`src/rtl/tl_rx_vc_read_scheduler.sv`:
```
// Round-robin read scheduler for the P / NP / CPL receive buffers: unloads one
// TLP at a time as a header beat followed by up to 32-DW data beats.
//
// Handshake: a beat transfers on a cycle where o_valid & i_ready are both 1.
// Once o_valid rises, o_sel/o_sop/o_eop/o_beat_dw are frozen until i_ready,
// and the buffer control pulses appear only in transfer cycles.
module tl_rx_vc_read_scheduler #(
    parameter int DW               = 32,
    parameter int HDR_BUFFER_WIDTH = 4 * DW,
    parameter int R_CTRL_BUS_WIDTH = 6,
    parameter int BEAT_DW          = 32,
    parameter int ENTRY_DW         = 8
) (
    input  logic                        i_clk,
    input  logic                        i_rst,
    input  logic [2:0]                  i_hdr_empty_flag,
    input  logic [HDR_BUFFER_WIDTH-1:0] i_p_hdr,
    input  logic [HDR_BUFFER_WIDTH-1:0] i_np_hdr,
    input  logic [HDR_BUFFER_WIDTH-1:0] i_cpl_hdr,
    input  logic                        i_np_block,
    input  logic                        i_ready,
    output logic [R_CTRL_BUS_WIDTH-1:0] o_p_r_ctrl_bus,
    output logic [R_CTRL_BUS_WIDTH-1:0] o_np_r_ctrl_bus,
    output logic [R_CTRL_BUS_WIDTH-1:0] o_cpl_r_ctrl_bus,
    output logic [1:0]                  o_sel,
    output logic                        o_valid,
    output logic                        o_sop,
    output logic                        o_eop,
    output logic [5:0]                  o_beat_dw,
    output logic [1:0]                  o_dbg_state
);

    typedef enum logic [1:0] {
        S_IDLE = 2'd0,
        S_HDR  = 2'd1,
        S_DATA = 2'd2
    } state_t;

    localparam logic [10:0] BEAT_MAX = 11'(BEAT_DW);

    state_t      state_q, state_d;
    logic [1:0]  sel_q, sel_d;
    logic [1:0]  rr_q, rr_d;
    logic [10:0] rem_q, rem_d;

    logic [2:0]                  eligible;
    logic [1:0]                  cand1, cand2, grant_idx;
    logic                        grant_found;
    logic [HDR_BUFFER_WIDTH-1:0] hdr_sel;
    logic                        has_data;
    logic [9:0]                  len_field;
    logic [10:0]                 len_dw;
    logic [5:0]                  data_beat;
    logic [6:0]                  beat_round;
    logic [2:0]                  inc_value;
    logic                        partial;
    logic                        accept;
    logic [R_CTRL_BUS_WIDTH-1:0] ctrl;
    logic                        unused_hdr_bits;

    function automatic logic [1:0] next_q(input logic [1:0] c);
        return (c == 2'd2) ? 2'd0 : c + 2'd1;
    endfunction

    // Search starts just after the last granted queue; rr itself is tried last.
    assign eligible = ~i_hdr_empty_flag & {1'b1, ~i_np_block, 1'b1};
    assign cand1    = next_q(rr_q);
    assign cand2    = next_q(cand1);

    always_comb begin
        grant_found = 1'b1;
        grant_idx   = rr_q;
        if (eligible[cand1])      grant_idx = cand1;
        else if (eligible[cand2]) grant_idx = cand2;
        else if (eligible[rr_q])  grant_idx = rr_q;
        else                      grant_found = 1'b0;
    end

    always_comb begin
        case (grant_idx)
            2'd1:    hdr_sel = i_np_hdr;
            2'd2:    hdr_sel = i_cpl_hdr;
            default: hdr_sel = i_p_hdr;
        endcase
    end

    assign has_data  = hdr_sel[HDR_BUFFER_WIDTH-2];
    assign len_field = hdr_sel[HDR_BUFFER_WIDTH-23:HDR_BUFFER_WIDTH-32];
    assign len_dw    = (len_field == 10'd0) ? 11'd1024 : {1'b0, len_field};
    assign unused_hdr_bits = ^{hdr_sel[HDR_BUFFER_WIDTH-1],
                               hdr_sel[HDR_BUFFER_WIDTH-3:HDR_BUFFER_WIDTH-22],
                               hdr_sel[HDR_BUFFER_WIDTH-33:0]};

    // Data beat sizing: entries consumed rounds up, a short tail flags alignment.
    assign data_beat  = (rem_q > BEAT_MAX) ? 6'(BEAT_DW) : rem_q[5:0];
    assign beat_round = {1'b0, data_beat} + 7'(ENTRY_DW - 1);
    assign inc_value  = 3'(beat_round / 7'(ENTRY_DW));
    assign partial    = (data_beat % 6'(ENTRY_DW)) != 6'd0;

    assign accept = (state_q != S_IDLE) && i_ready;

    always_comb begin
        state_d = state_q;
        sel_d   = sel_q;
        rr_d    = rr_q;
        rem_d   = rem_q;
        case (state_q)
            S_IDLE: begin
                if (grant_found) begin
                    sel_d   = grant_idx;
                    rr_d    = grant_idx;
                    rem_d   = has_data ? len_dw : 11'd0;
                    state_d = S_HDR;
                end
            end
            S_HDR: begin
                if (i_ready) state_d = (rem_q == 11'd0) ? S_IDLE : S_DATA;
            end
            S_DATA: begin
                if (i_ready) begin
                    rem_d = rem_q - {5'd0, data_beat};
                    if (rem_q <= BEAT_MAX) state_d = S_IDLE;
                end
            end
            default: state_d = S_IDLE;
        endcase
    end

    always_ff @(posedge i_clk) begin
        if (i_rst) begin
            state_q <= S_IDLE;
            sel_q   <= 2'd0;
            rr_q    <= 2'd0;
            rem_q   <= 11'd0;
        end else begin
            state_q <= state_d;
            sel_q   <= sel_d;
            rr_q    <= rr_d;
            rem_q   <= rem_d;
        end
    end

    // Pulses are suppressed during reset so a TLP cut short pops nothing more.
    always_comb begin
        ctrl = '0;
        if (accept && !i_rst) begin
            if (state_q == S_HDR) ctrl = {1'b1, 1'b0, 3'd0, 1'b0};
            else                  ctrl = {1'b0, 1'b1, inc_value, partial};
        end
    end

    assign o_p_r_ctrl_bus   = (sel_q == 2'd0) ? ctrl : '0;
    assign o_np_r_ctrl_bus  = (sel_q == 2'd1) ? ctrl : '0;
    assign o_cpl_r_ctrl_bus = (sel_q == 2'd2) ? ctrl : '0;

    assign o_sel       = sel_q;
    assign o_valid     = (state_q != S_IDLE);
    assign o_sop       = (state_q == S_HDR);
    assign o_eop       = ((state_q == S_HDR) && (rem_q == 11'd0)) ||
                         ((state_q == S_DATA) && (rem_q <= BEAT_MAX));
    assign o_beat_dw   = (state_q == S_DATA) ? data_beat : 6'd0;
    assign o_dbg_state = state_q;

endmodule

```
`config.mk`:
```
export PLATFORM = ihp-sg13g2
export DESIGN_NAME = tl_rx_vc_read_scheduler
export DESIGN_NICKNAME = d
export VERILOG_FILES = /design/src/rtl/tl_rx_vc_read_scheduler.sv
export SDC_FILE = /design/constraint.sdc
export NUM_CORES = 1
export LEC_CHECK = 0
export ABC_AREA = 1
export BUFFER_PORTS_ARGS = -buffer_cell sg13g2_buf_2
export CAP_MARGIN = 20
export CORE_ASPECT_RATIO = 0.5
export CORE_MARGIN = 17
export CORE_UTILIZATION = 27
export CTS_CLUSTER_SIZE = 8
export DETAILED_ROUTE_END_ITERATION = 8
export GPL_TIMING_DRIVEN = 0
export HOLD_SLACK_MARGIN = 0.06
export PLACE_DENSITY_LB_ADDON = 0.1
export SLEW_MARGIN = 10
export SYNTH_ARGS = -nofsm -noshare
export SYNTH_HDL_FRONTEND = slang
export SYNTH_SLANG_ARGS = --single-unit
```
`constraint.sdc`:
```
create_clock -name i_clk -period 4.6 [get_ports i_clk]
set_clock_uncertainty 0.15 [all_clocks]
set_input_delay 0.23 -clock i_clk [delete_from_list [all_inputs] [get_ports i_clk]]
set_output_delay 0.23 -clock i_clk [all_outputs]
set_load 0.01 [all_outputs]
```
==> results of run 1 <==
==> critical path, stage by stage (launching register included) <==
cell,delay (ps)
dfrbpq_1,190
buf_1,180
inv_2,90
nor3_2,130
nor2b_2,70
nand3_1,60
nand2_2,70
buf_1,170
nand2_2,70
buf_1,190
buf_8,130
buf_1,170
nor2b_1,70
a21oi_1,80
nand2_1,100
nor2_1,70
nor2b_2,110
nand2_2,60
a21oi_2,60
==> cells by family after synthesis <==
kind of cell | count (synthesis)
buf+inv | 44
flops | 15
other cells | 1
simple gates | 159
xor+xnor | 3
compound gates | 41
==> cell type report <==
cell class / count / area [µm²]
Buffer: 3 / 54.4
Clock buffer: 5 / 118
Clock inverter: 1 / 5.44
Fill cell: 681 / 6080
Inverter: 41 / 230
Multi-Input combinational cell: 203 / 1790
Sequential cell: 15 / 735
Tie cell: 15 / 109
Timing Repair Buffer: 77 / 684
==> power by group through the flow <==
| stage | logic, mW | clock network, mW | registers, mW |
|---|---|---|---|
| after floorplan | 0.448 | 0 | 0.276 |
| after global placement | 0.614 | 0 | 0.284 |
| after detailed placement | 0.639 | 0 | 0.278 |
| after CTS | 0.641 | 0.122 | 0.277 |
| after global routing | 0.723 | 0.128 | 0.283 |
| final | 0.634 | 0.120 | 0.276 |
==> cells in the final DEF, fill, tap and decap left out, drive strengths merged <==
master,instances
a21oi,27
a21o,1
nor2,53
nand2b,2
nand3,9
nor2b,25
nand3b,1
nor4,2
nand4,1
inv,42
o21ai,12
tiehi,15
xnor2,1
nand2,49
a221oi,1
dfrbpq,15
nor3,17
buf,85
xor2,2
==> synth_stat cells (all sizes together) <==
master	instances	area [µm²]
a21oi	27	267
nor4	2	21.8
nand2	49	396
dfrbpq	15	735
nand3b	1	12.7
nor3	17	161
inv	41	230
a21o	1	12.7
a221oi	1	14.5
nand3	9	81.6
tiehi	1	7.26
nand4	1	10.9
buf	3	54.4
xnor2	1	14.5
nor2	53	399
o21ai	12	109
nand2b	2	18.1
nor2b	25	238
xor2	2	29.0
==> sequential cells by signal, summed over array words and instances, names as in the netlist <==
| register | flops |
|---|---|
| rem_q | 11 |
| o_dbg_state | 2 |
| rr_q | 2 |
==> metal layers <==
layer / part of all wire (%) / up-vias / global-route usage, %
Metal1: - / 1025 / -
Metal2: 55 / 782 / 14.0
Metal3: 45 / 8 / 9.64
Metal4: 0.52 / 0 / 0
Metal5: 0 / - / 0
==> worst max path at each step <==
stage | startpoint | endpoint | slack, ps | depth (start not counted)
after global routing | rr_q[0]$_SDFFE_PP0P_ | rem_q[10]$_SDFFE_PP0P_ | 1960 | 18
after CTS | rr_q[0]$_SDFFE_PP0P_ | rem_q[10]$_SDFFE_PP0P_ | 2230 | 18
after global placement | rr_q[0]$_SDFFE_PP0P_ | rem_q[10]$_SDFFE_PP0P_ | 2660 | 13
after floorplan | rr_q[0]$_SDFFE_PP0P_ | rem_q[10]$_SDFFE_PP0P_ | 3040 | 13
after detailed placement | rr_q[0]$_SDFFE_PP0P_ | rem_q[10]$_SDFFE_PP0P_ | 2240 | 18
final | rr_q[0]$_SDFFE_PP0P_ | rem_q[10]$_SDFFE_PP0P_ | 2270 | 18
==> results by group, run 1 <==
Critical path
  • Startpoint types: flip-flop
  • Worst r2r dst: rem_q[10]$_SDFFE_PP0P_
  • Worst r2r path cells: 18
  • Reg2Reg Setup Slack: 2270 ps
  • Reg2Reg Launch Point: rr_q[0]$_SDFFE_PP0P_
  • Worst setup EP type: flip-flop
  • Crit-path max FO: 8
  • Worst EP arrival: roughly 2200 ps
  • Data required, critical path: 4470 ps
  • Setup CP Type: reg -> reg

Clock network
  • CTS H-tree lvls: 2
  • Clock sinks: 15
  • CTS tree: done
  • Resized cells post-CTS: 0
  • Worst skew pair latency: about 140 ps
  • Root buffer cell: buf_8
  • CTS buffer count: 5
  • Clk buf depth: 2
  • # Post-CTS Setup Buffers: 0
  • Clock transition at the registers of the reported paths: about 20 ps
  • CTS Hold Bufs: 0

Floorplan
  • Core ar.: roughly 9800 µm²
  • N_taps: 0
  • # rows: 18
  • Die width: 178 µm
  • Ports: ~420
  • Die Area: 18,900 µm²
  • Die H: roughly 110 µm
  • Initial Util: 28.7%

Timing
  • Max Slew Vio Count: 0
  • Relative slew margins: 85.4%
  • Tmin final: approximately 2300 ps
  • Setup Total Neg Slack: 0 ps
  • Worst hold slack: between 70 and 80 ps
  • Tightest Pin Transition: approximately 370 ps
  • Hold Violations, Final: 0
  • Pins over their fanout limit: 0
  • Max Freq: about 430 MHz
  • Number of setup violations in the final report: 0
  • Period utilization: between 50% and 60%
  • Post-route setup slack: around 2300 ps
  • RSZ-0062 raised after global routing: false

Logic synthesis
  • Simple-gate area share of the yosys netlist: 47.6%
  • Synthesized area: 2810 µm²
  • Synthesized area per cell: roughly 11 µm²
  • Mux contribution to synthesized area: 0%
  • Unique masters post-synth: 26
  • Sequential area share after synthesis: 26.1%
  • Mapped Cells: between 200 and 300
  • Largest family of logic cells by synthesized area: simple AND/OR/NAND/NOR gates
  • Yosys warns: 1
  • Post-synthesis xor/xnor area fraction: 1.55%
  • Post-synthesis compound-gate area fraction: between 10% and 20%
  • Synthesized flop and latch total: 15

Detailed routing
  • Initial DRC Count: 74
  • Metal3 WL: 3600 µm
  • Post-DRT Antenna Nets: 0
  • Via density: 5.04
  • WL final: 8010 µm
  • Per-cell routed wire length: roughly 22 µm
  • Wire length on Metal2: about 4400 µm
  • DR vias: approximately 1,800
  • Drt first pass iters: 4
  • Metal4 routed WL: ~42 µm
  • Drt drc: 0

Worst hold path
  • Worst hold stages: 2
  • HP Class: in -> reg
  • Hold_sp: i_rst
  • WHS Endpoint: o_dbg_state[1]$_SDFFE_PP0P_

Global route
  • Largest net degree at the start of global routing: 9
  • First-pass GRT wire length: about 12,000 µm
  • GRT Total Usage: 5.77%
  • Grt ovf: 0
  • Vias in the first global route: around 1,900
  • Initial antenna violation count: 0

Power and ir drop
  • Leak Pwr: a little under 400 nW
  • Tot Pwr: 1.03 mW
  • Clock share of power: 11.6%
  • PD cells: approximately 280 nW/µm²
  • Internal Dissipation: ~0.56 mW
  • Sequential Power Share: 26.8%
  • Sw Ratio: 45.9%
  • Largest vdd supply drop: roughly 1.4 mV
  • Comb power frac: 61.5%
  • Sw power: approximately 0.47 mW

Finish
  • Final cell count without fillers: 360
  • Synth-to-Final Area Change: 32.3%
  • Layout cell share with drive strength beyond 1: 28.6%
  • Post-layout instance area: roughly 3700 µm²
  • Final Util: a little under two fifths
  • Final nets: about 750
  • # diodes: 0

Placed design
  • Placed Area: around 3600 µm²
  • Port buffer count: 69
  • Placed wire-length estimate: about 6900 µm
  • Placed insts: 354
  • GPL Wtd Cong: 0.555
  • Pre-CTS WS: 2240 ps

Run
  • Max-cap violations: 0

Run status
  • Status: completed
Power figures use the tool's default switching activity.
==> run 2: changes to the inputs <==
- CORE_UTILIZATION: 27 -> 25
- clock period: 4.6 -> 2.38 ns (I/O delays scaled with it)
==> run 2 against run 1 <==
Against the previous run: cell area is 0.59% higher; non-clock buffer count is 1 higher; die area is 5.9% higher; highest routed layer unchanged.
==> results by group, run 2 (synthesis gave the netlist of run 1 again) <==
Run status
  • Status: completed

Timing
  • Period utilization: approximately 90%
  • Max Slew Vio Count: 0
  • Setup Total Neg Slack: 0 ps
  • Hold Violations, Final: 0
  • Relative slew margins: 86.4%
  • Number of setup violations in the final report: 0
  • Pins over their fanout limit: 0
  • Post-route setup slack: 253 ps
  • Tightest Pin Transition: between 300 and 400 ps
  • Tmin final: between 2000 and 2500 ps
  • Max Freq: about 470 MHz
  • RSZ-0062 raised after global routing: false

Floorplan
  • Die H: roughly 110 µm
  • # rows: 19
  • Ports: 422
  • Initial Util: a little over a quarter
  • Die Area: approximately 20,000 µm²
  • Die width: roughly 180 µm
  • Core ar.: about 11,000 µm²
  • N_taps: 0

Clock network
  • CTS buffer count: 5
  • Clock transition at the registers of the reported paths: around 20 ps
  • Clk buf depth: 2
  • Root buffer cell: buf_8
  • CTS tree: done
  • CTS H-tree lvls: 2
  • Clock sinks: 15
  • Worst skew pair latency: around 140 ps

Global route
  • First-pass GRT wire length: around 13,000 µm
  • GRT Total Usage: ~5.4%
  • Largest net degree at the start of global routing: 9
  • Grt ovf: 0
  • Initial antenna violation count: 0
  • Vias in the first global route: 1,956

Critical path
  • Data required, critical path: approximately 2300 ps
  • Startpoint types: flip-flop
  • Worst r2r dst: rem_q[10]$_SDFFE_PP0P_
  • Crit-path max FO: 8
  • Reg2Reg Launch Point: rr_q[0]$_SDFFE_PP0P_
  • Reg2Reg Setup Slack: between 200 and 300 ps
  • Worst EP arrival: 1990 ps
  • Setup CP Type: reg -> reg
  • Worst r2r path cells: 17
  • Worst setup EP type: flip-flop

Placed design
  • Placed Area: roughly 3600 µm²
  • Placed wire-length estimate: between 6000 and 7000 µm
  • Port buffer count: 69
  • GPL Wtd Cong: ~0.55
  • Pre-CTS WS: between 70 and 80 ps

Finish
  • Final nets: 753
  • Layout cell share with drive strength beyond 1: ~29%
  • Most frequent cells in the layout: 72 x buf_2, 49 x nor2_1, 38 x inv_1, 38 x nand2_1, 23 x a21oi_1
  • Top reg by flops: rem_q
  • Synth-to-Final Area Change: 33.1%
  • # diodes: 0
  • Final Util: 34.9%
  • Fillers: just under 800
  • Commonest non-fill, non-tap cell in the layout: buf_2
  • Max FFs per register: 11
  • Post-layout instance area: 3740 µm²

Detailed routing
  • DR vias: 1,796
  • Via density: 4.98
  • Drt first pass iters: 4
  • Post-DRT Antenna Nets: 0
  • WL final: just over 8000 µm
  • Drt drc: 0
  • Initial DRC Count: 81
  • Per-cell routed wire length: approximately 22 µm

Worst hold path
  • Worst hold stages: 4
  • Hold_sp: i_ready
  • WHS Endpoint: o_dbg_state[0]$_SDFFE_PP0P_
  • HP Class: in -> reg

Power and ir drop
  • Tot Pwr: 2.00 mW
  • Leak Pwr: between 400 and 500 nW
  • PD cells: 536 nW/µm²
  • Largest vdd supply drop: roughly 11 mV

Run
  • Max-cap violations: 0
-- run 2: changes by cell type in the layout (fill, tap and decap cells not counted) --
cell and change:
buf_2 +3, buf_1 -3, dlygate4sd3_1 +1
-- run 2: how the worst max path moves through the flow --
stage | start | endpoint | slack (ps) | cells after the start
2_1_floorplan | rr_q[0]$_SDFFE_PP0P_ | rem_q[10]$_SDFFE_PP0P_ | 820 | 13
3_3_place_gp | rr_q[0]$_SDFFE_PP0P_ | rem_q[10]$_SDFFE_PP0P_ | 460 | 13
3_5_place_dp | rr_q[0]$_SDFFE_PP0P_ | rem_q[10]$_SDFFE_PP0P_ | 70 | 19
4_1_cts | rr_q[0]$_SDFFE_PP0P_ | rem_q[10]$_SDFFE_PP0P_ | 60 | 19
5_1_grt | rr_q[0]$_SDFFE_PP0P_ | rem_q[10]$_SDFFE_PP0P_ | 40 | 18
6_report | rr_q[0]$_SDFFE_PP0P_ | rem_q[10]$_SDFFE_PP0P_ | 250 | 17
-- run 2: stage by stage --
stage | hold WS, ps | instances
CTS | 85.4 | 361
global placement | 167 | 346
floorplan | 118 | 277
finish | 89.5 | 361
global route | 95.4 | 361
detailed placement | 118 | 354
-- run 2: worst max-delay path, stage by stage, from the launching register on --
cell and delay [ps]:
dfrbpq_1 190, buf_2 140, inv_2 70, nor3_2 130
nor2b_2 70, a21oi_2 120, buf_1 200, nand2_2 100
buf_2 140, buf_8 100, buf_1 140, nand3_1 80
nand2_2 80, nor2_2 60, nand2_1 70, nor2b_2 60
nand2_2 50, a21oi_2 50
-- run 2: repair_timing --
| action | 4_1_cts | 5_1_grt |
|---|---|---|
| hold buffers | 1 | 0 |
| endpoints found under the setup margin | 0 | 1 |
| hold endpoints to repair | 1 | 0 |
| setup buffers | 0 | 0 |
| resized for setup | 0 | 3 |
-- run 2: area by class of cell --
cell class	instances	area (µm²)	share of cell area [%]
clock inverter	1	5.44	0.145
multi-input combinational	203	1790	47.7
inverter	41	230	6.16
sequential	15	735	19.6
tie	15	109	2.91
clock buffer	5	118	3.15
buffer	3	54.4	1.45
timing repair buffer	78	706	18.9
-- run 2: power by group --
part           internal (mW)  switching [mW]
Sequential             0.478          0.0561
Combinational          0.451           0.785
Clock                  0.156          0.0791
-- run 2: metal layers --
layer | vias up | global-route usage, % | wire, µm
Metal1 | 1020 | - | -
Metal5 | - | 0 | 0
Metal4 | 0 | 0 | 18
Metal2 | 768 | 12.9 | 4330
Metal3 | 8 | 9.09 | 3700
==> run 3: changes to the inputs <==
- GPL_TIMING_DRIVEN: 0 -> default
- SKIP_LAST_GASP: default -> 1
==> run 3 against run 2 <==
Against the previous run: flip-flop and latch count did not move; routed wire length down 2.9%; total power is 3.5% lower; die area stayed put; final cell count decreased by 0.55%; first-iteration DRC count is 38% higher; clock-buffer cell count unchanged; hold slack got worse by 13 ps; register-to-register slack improved by 240 ps; sequential power increased by 0.7%; fmax grew 13%; sequential share of layout area up 0.32 points.
==> results by group, run 3 (synthesis gave the netlist of run 1 again) <==
Critical path
  • Critical-path cell list: buf_1 -> inv_2 -> nor3_2 -> nor2b_2 -> a21oi_2 -> nand2_2 -> buf_1 -> inv_1 -> nor2_2 -> nand2_1 -> nand2_1 -> nor2_2 -> nand2_1 -> nor2b_2 -> nand2_2 -> a21oi_2
  • Data required, critical path: between 2000 and 2500 ps
  • Reg2Reg Launch Point: rr_q[0]$_SDFFE_PP0P_
  • Slowest-stage cell, CP: dfrbpq_1
  • Critical Path Start: rr_q[0]$_SDFFE_PP0P_
  • Max incr delay on CP: roughly 200 ps
  • WP buf/inv: 4
  • Worst EP arrival: 1750 ps
  • Most frequent CP cell: nand2_1
  • Worst setup EP type: flip-flop
  • Crit-path max FO: 8
  • CP top delay family: simple AND/OR/NAND/NOR gates
  • Startpoint types: flip-flop
  • Setup CP Type: reg -> reg
  • Reg2Reg Setup Slack: between 400 and 500 ps

Placed design
  • Placed Area: about 3600 µm²
  • Placed wire-length estimate: between 6000 and 7000 µm
  • Pre-CTS WS: roughly 500 ps
  • Port buffer count: 70
  • GPL Wtd Cong: 0.549

Floorplan
  • # rows: 19
  • N_taps: 0
  • Die Area: roughly 20,000 µm²
  • Initial Util: a little over a quarter
  • Die H: between 100 and 150 µm
  • Die width: 184 µm
  • Ports: 422
  • Core ar.: 10,700 µm²

Detailed routing
  • Drt drc: 0
  • Wire length on Metal2: about 4100 µm
  • Metal3 WL: roughly 3700 µm
  • Via density: between 5 and 6
  • Metal4 routed WL: between 30 and 40 µm
  • Initial DRC Count: ~110
  • WL final: 7810 µm
  • Post-DRT Antenna Nets: 0
  • Drt first pass iters: 4
  • Per-cell routed wire length: between 20 and 25 µm
  • DR vias: 1,824

Finish
  • Synth-to-Final Area Change: 31.0%
  • Top reg by flops: rem_q
  • Most frequent cells in the layout: 70 x buf_2, 49 x nor2_1, 38 x inv_1, 38 x nand2_1, 23 x a21oi_1
  • Final nets: about 750
  • Fillers: 777
  • Post-layout instance area: 3680 µm²
  • # diodes: 0
  • Max FFs per register: 11
  • Commonest non-fill, non-tap cell in the layout: buf_2
  • Layout cell share with drive strength beyond 1: between 20% and 30%

Timing
  • Post-route setup slack: between 400 and 500 ps
  • Max Slew Vio Count: 0
  • Relative slew margins: between 80 and 90%
  • Period utilization: between 70% and 80%
  • Tmin final: 1890 ps
  • Pins over their fanout limit: 0
  • Worst hold slack: roughly 76 ps
  • Max Freq: ~530 MHz
  • Hold Violations, Final: 0
  • RSZ-0062 raised after global routing: false
  • Setup Total Neg Slack: 0 ps
  • Tightest Pin Transition: approximately 340 ps
  • Number of setup violations in the final report: 0

Power and ir drop
  • Leak Pwr: 446 nW
  • Largest vdd supply drop: slightly above 6 mV
  • PD cells: roughly 530 nW/µm²

Clock network
  • Clk buf depth: 2
  • Root buffer cell: buf_8
  • Clock transition at the registers of the reported paths: ~20 ps
  • CTS Hold Bufs: 0
  • Resized cells post-CTS: 0
  • CTS H-tree lvls: 2
  • CTS tree: done
  • Worst skew pair latency: around 140 ps
  • CTS buffer count: 5
  • Clock sinks: 15
  • # Post-CTS Setup Buffers: 0

Global route
  • GRT Total Usage: around 5.4%
  • Vias in the first global route: between 1,500 and 2,000
  • Initial antenna violation count: 0
  • Grt ovf: 0
  • Largest net degree at the start of global routing: 9
  • First-pass GRT wire length: ~13,000 µm

Worst hold path
  • Hold_sp: i_ready
  • HP Class: in -> reg

Run status
  • Status: completed

Run
  • Max-cap violations: 0
==> run 3: cell count changes in the layout (fill, tap and decap cells not counted) <==
cell	previous run	this run
buf_1	6	9
buf_2	72	70
buf_8	7	5
dlygate4sd3_1	1	0
==> run 3: area by class of cell <==
| type | instances | area (µm²) | area share, % |
|---|---|---|---|
| repair buffers | 79 | 700 | 19.0 |
| clock inverters | 1 | 5.44 | 0.148 |
| flip-flops and latches | 15 | 735 | 20.0 |
| clock buffers | 5 | 118 | 3.20 |
| inverters | 41 | 230 | 6.26 |
| tie cells | 15 | 109 | 2.96 |
| multi-input cells | 203 | 1790 | 48.5 |
==> run 3: power by group <==
part	internal [mW]	switching, mW
sequential	0.478	0.0599
clock	0.156	0.0777
combinational	0.405	0.758
total	1.04	0.895
==> run 3: worst min-delay path: stages <==
cell and delay (ps):
buf_2 70, inv_1 40, nand2_1 40, a21oi_1 60
==> run 3: worst paths after layout <==
check,to,depth (start not counted)
min reg2reg,rem_q[2]$_SDFFE_PP0P_,2
max,rem_q[10]$_SDFFE_PP0P_,16
max reg2reg,rem_q[10]$_SDFFE_PP0P_,16
min,o_dbg_state[0]$_SDFFE_PP0P_,4
==> run 3: layer usage <==
layer / global-route usage [%] / part of all wire (%)
Metal5: 0 / 0
Metal2: 12.8 / 53
Metal3: 9.18 / 47
Metal4: 0 / 0.42
==> run 3: metrics by stage <==
step                cells  util [%]  power (mW)
global placement      353      33.2        1.71
floorplan             277         -        1.40
finish                359      34.4        1.93
CTS                   359      34.4        1.95
detailed placement    353      33.2        1.71
global route          359      34.4        2.15
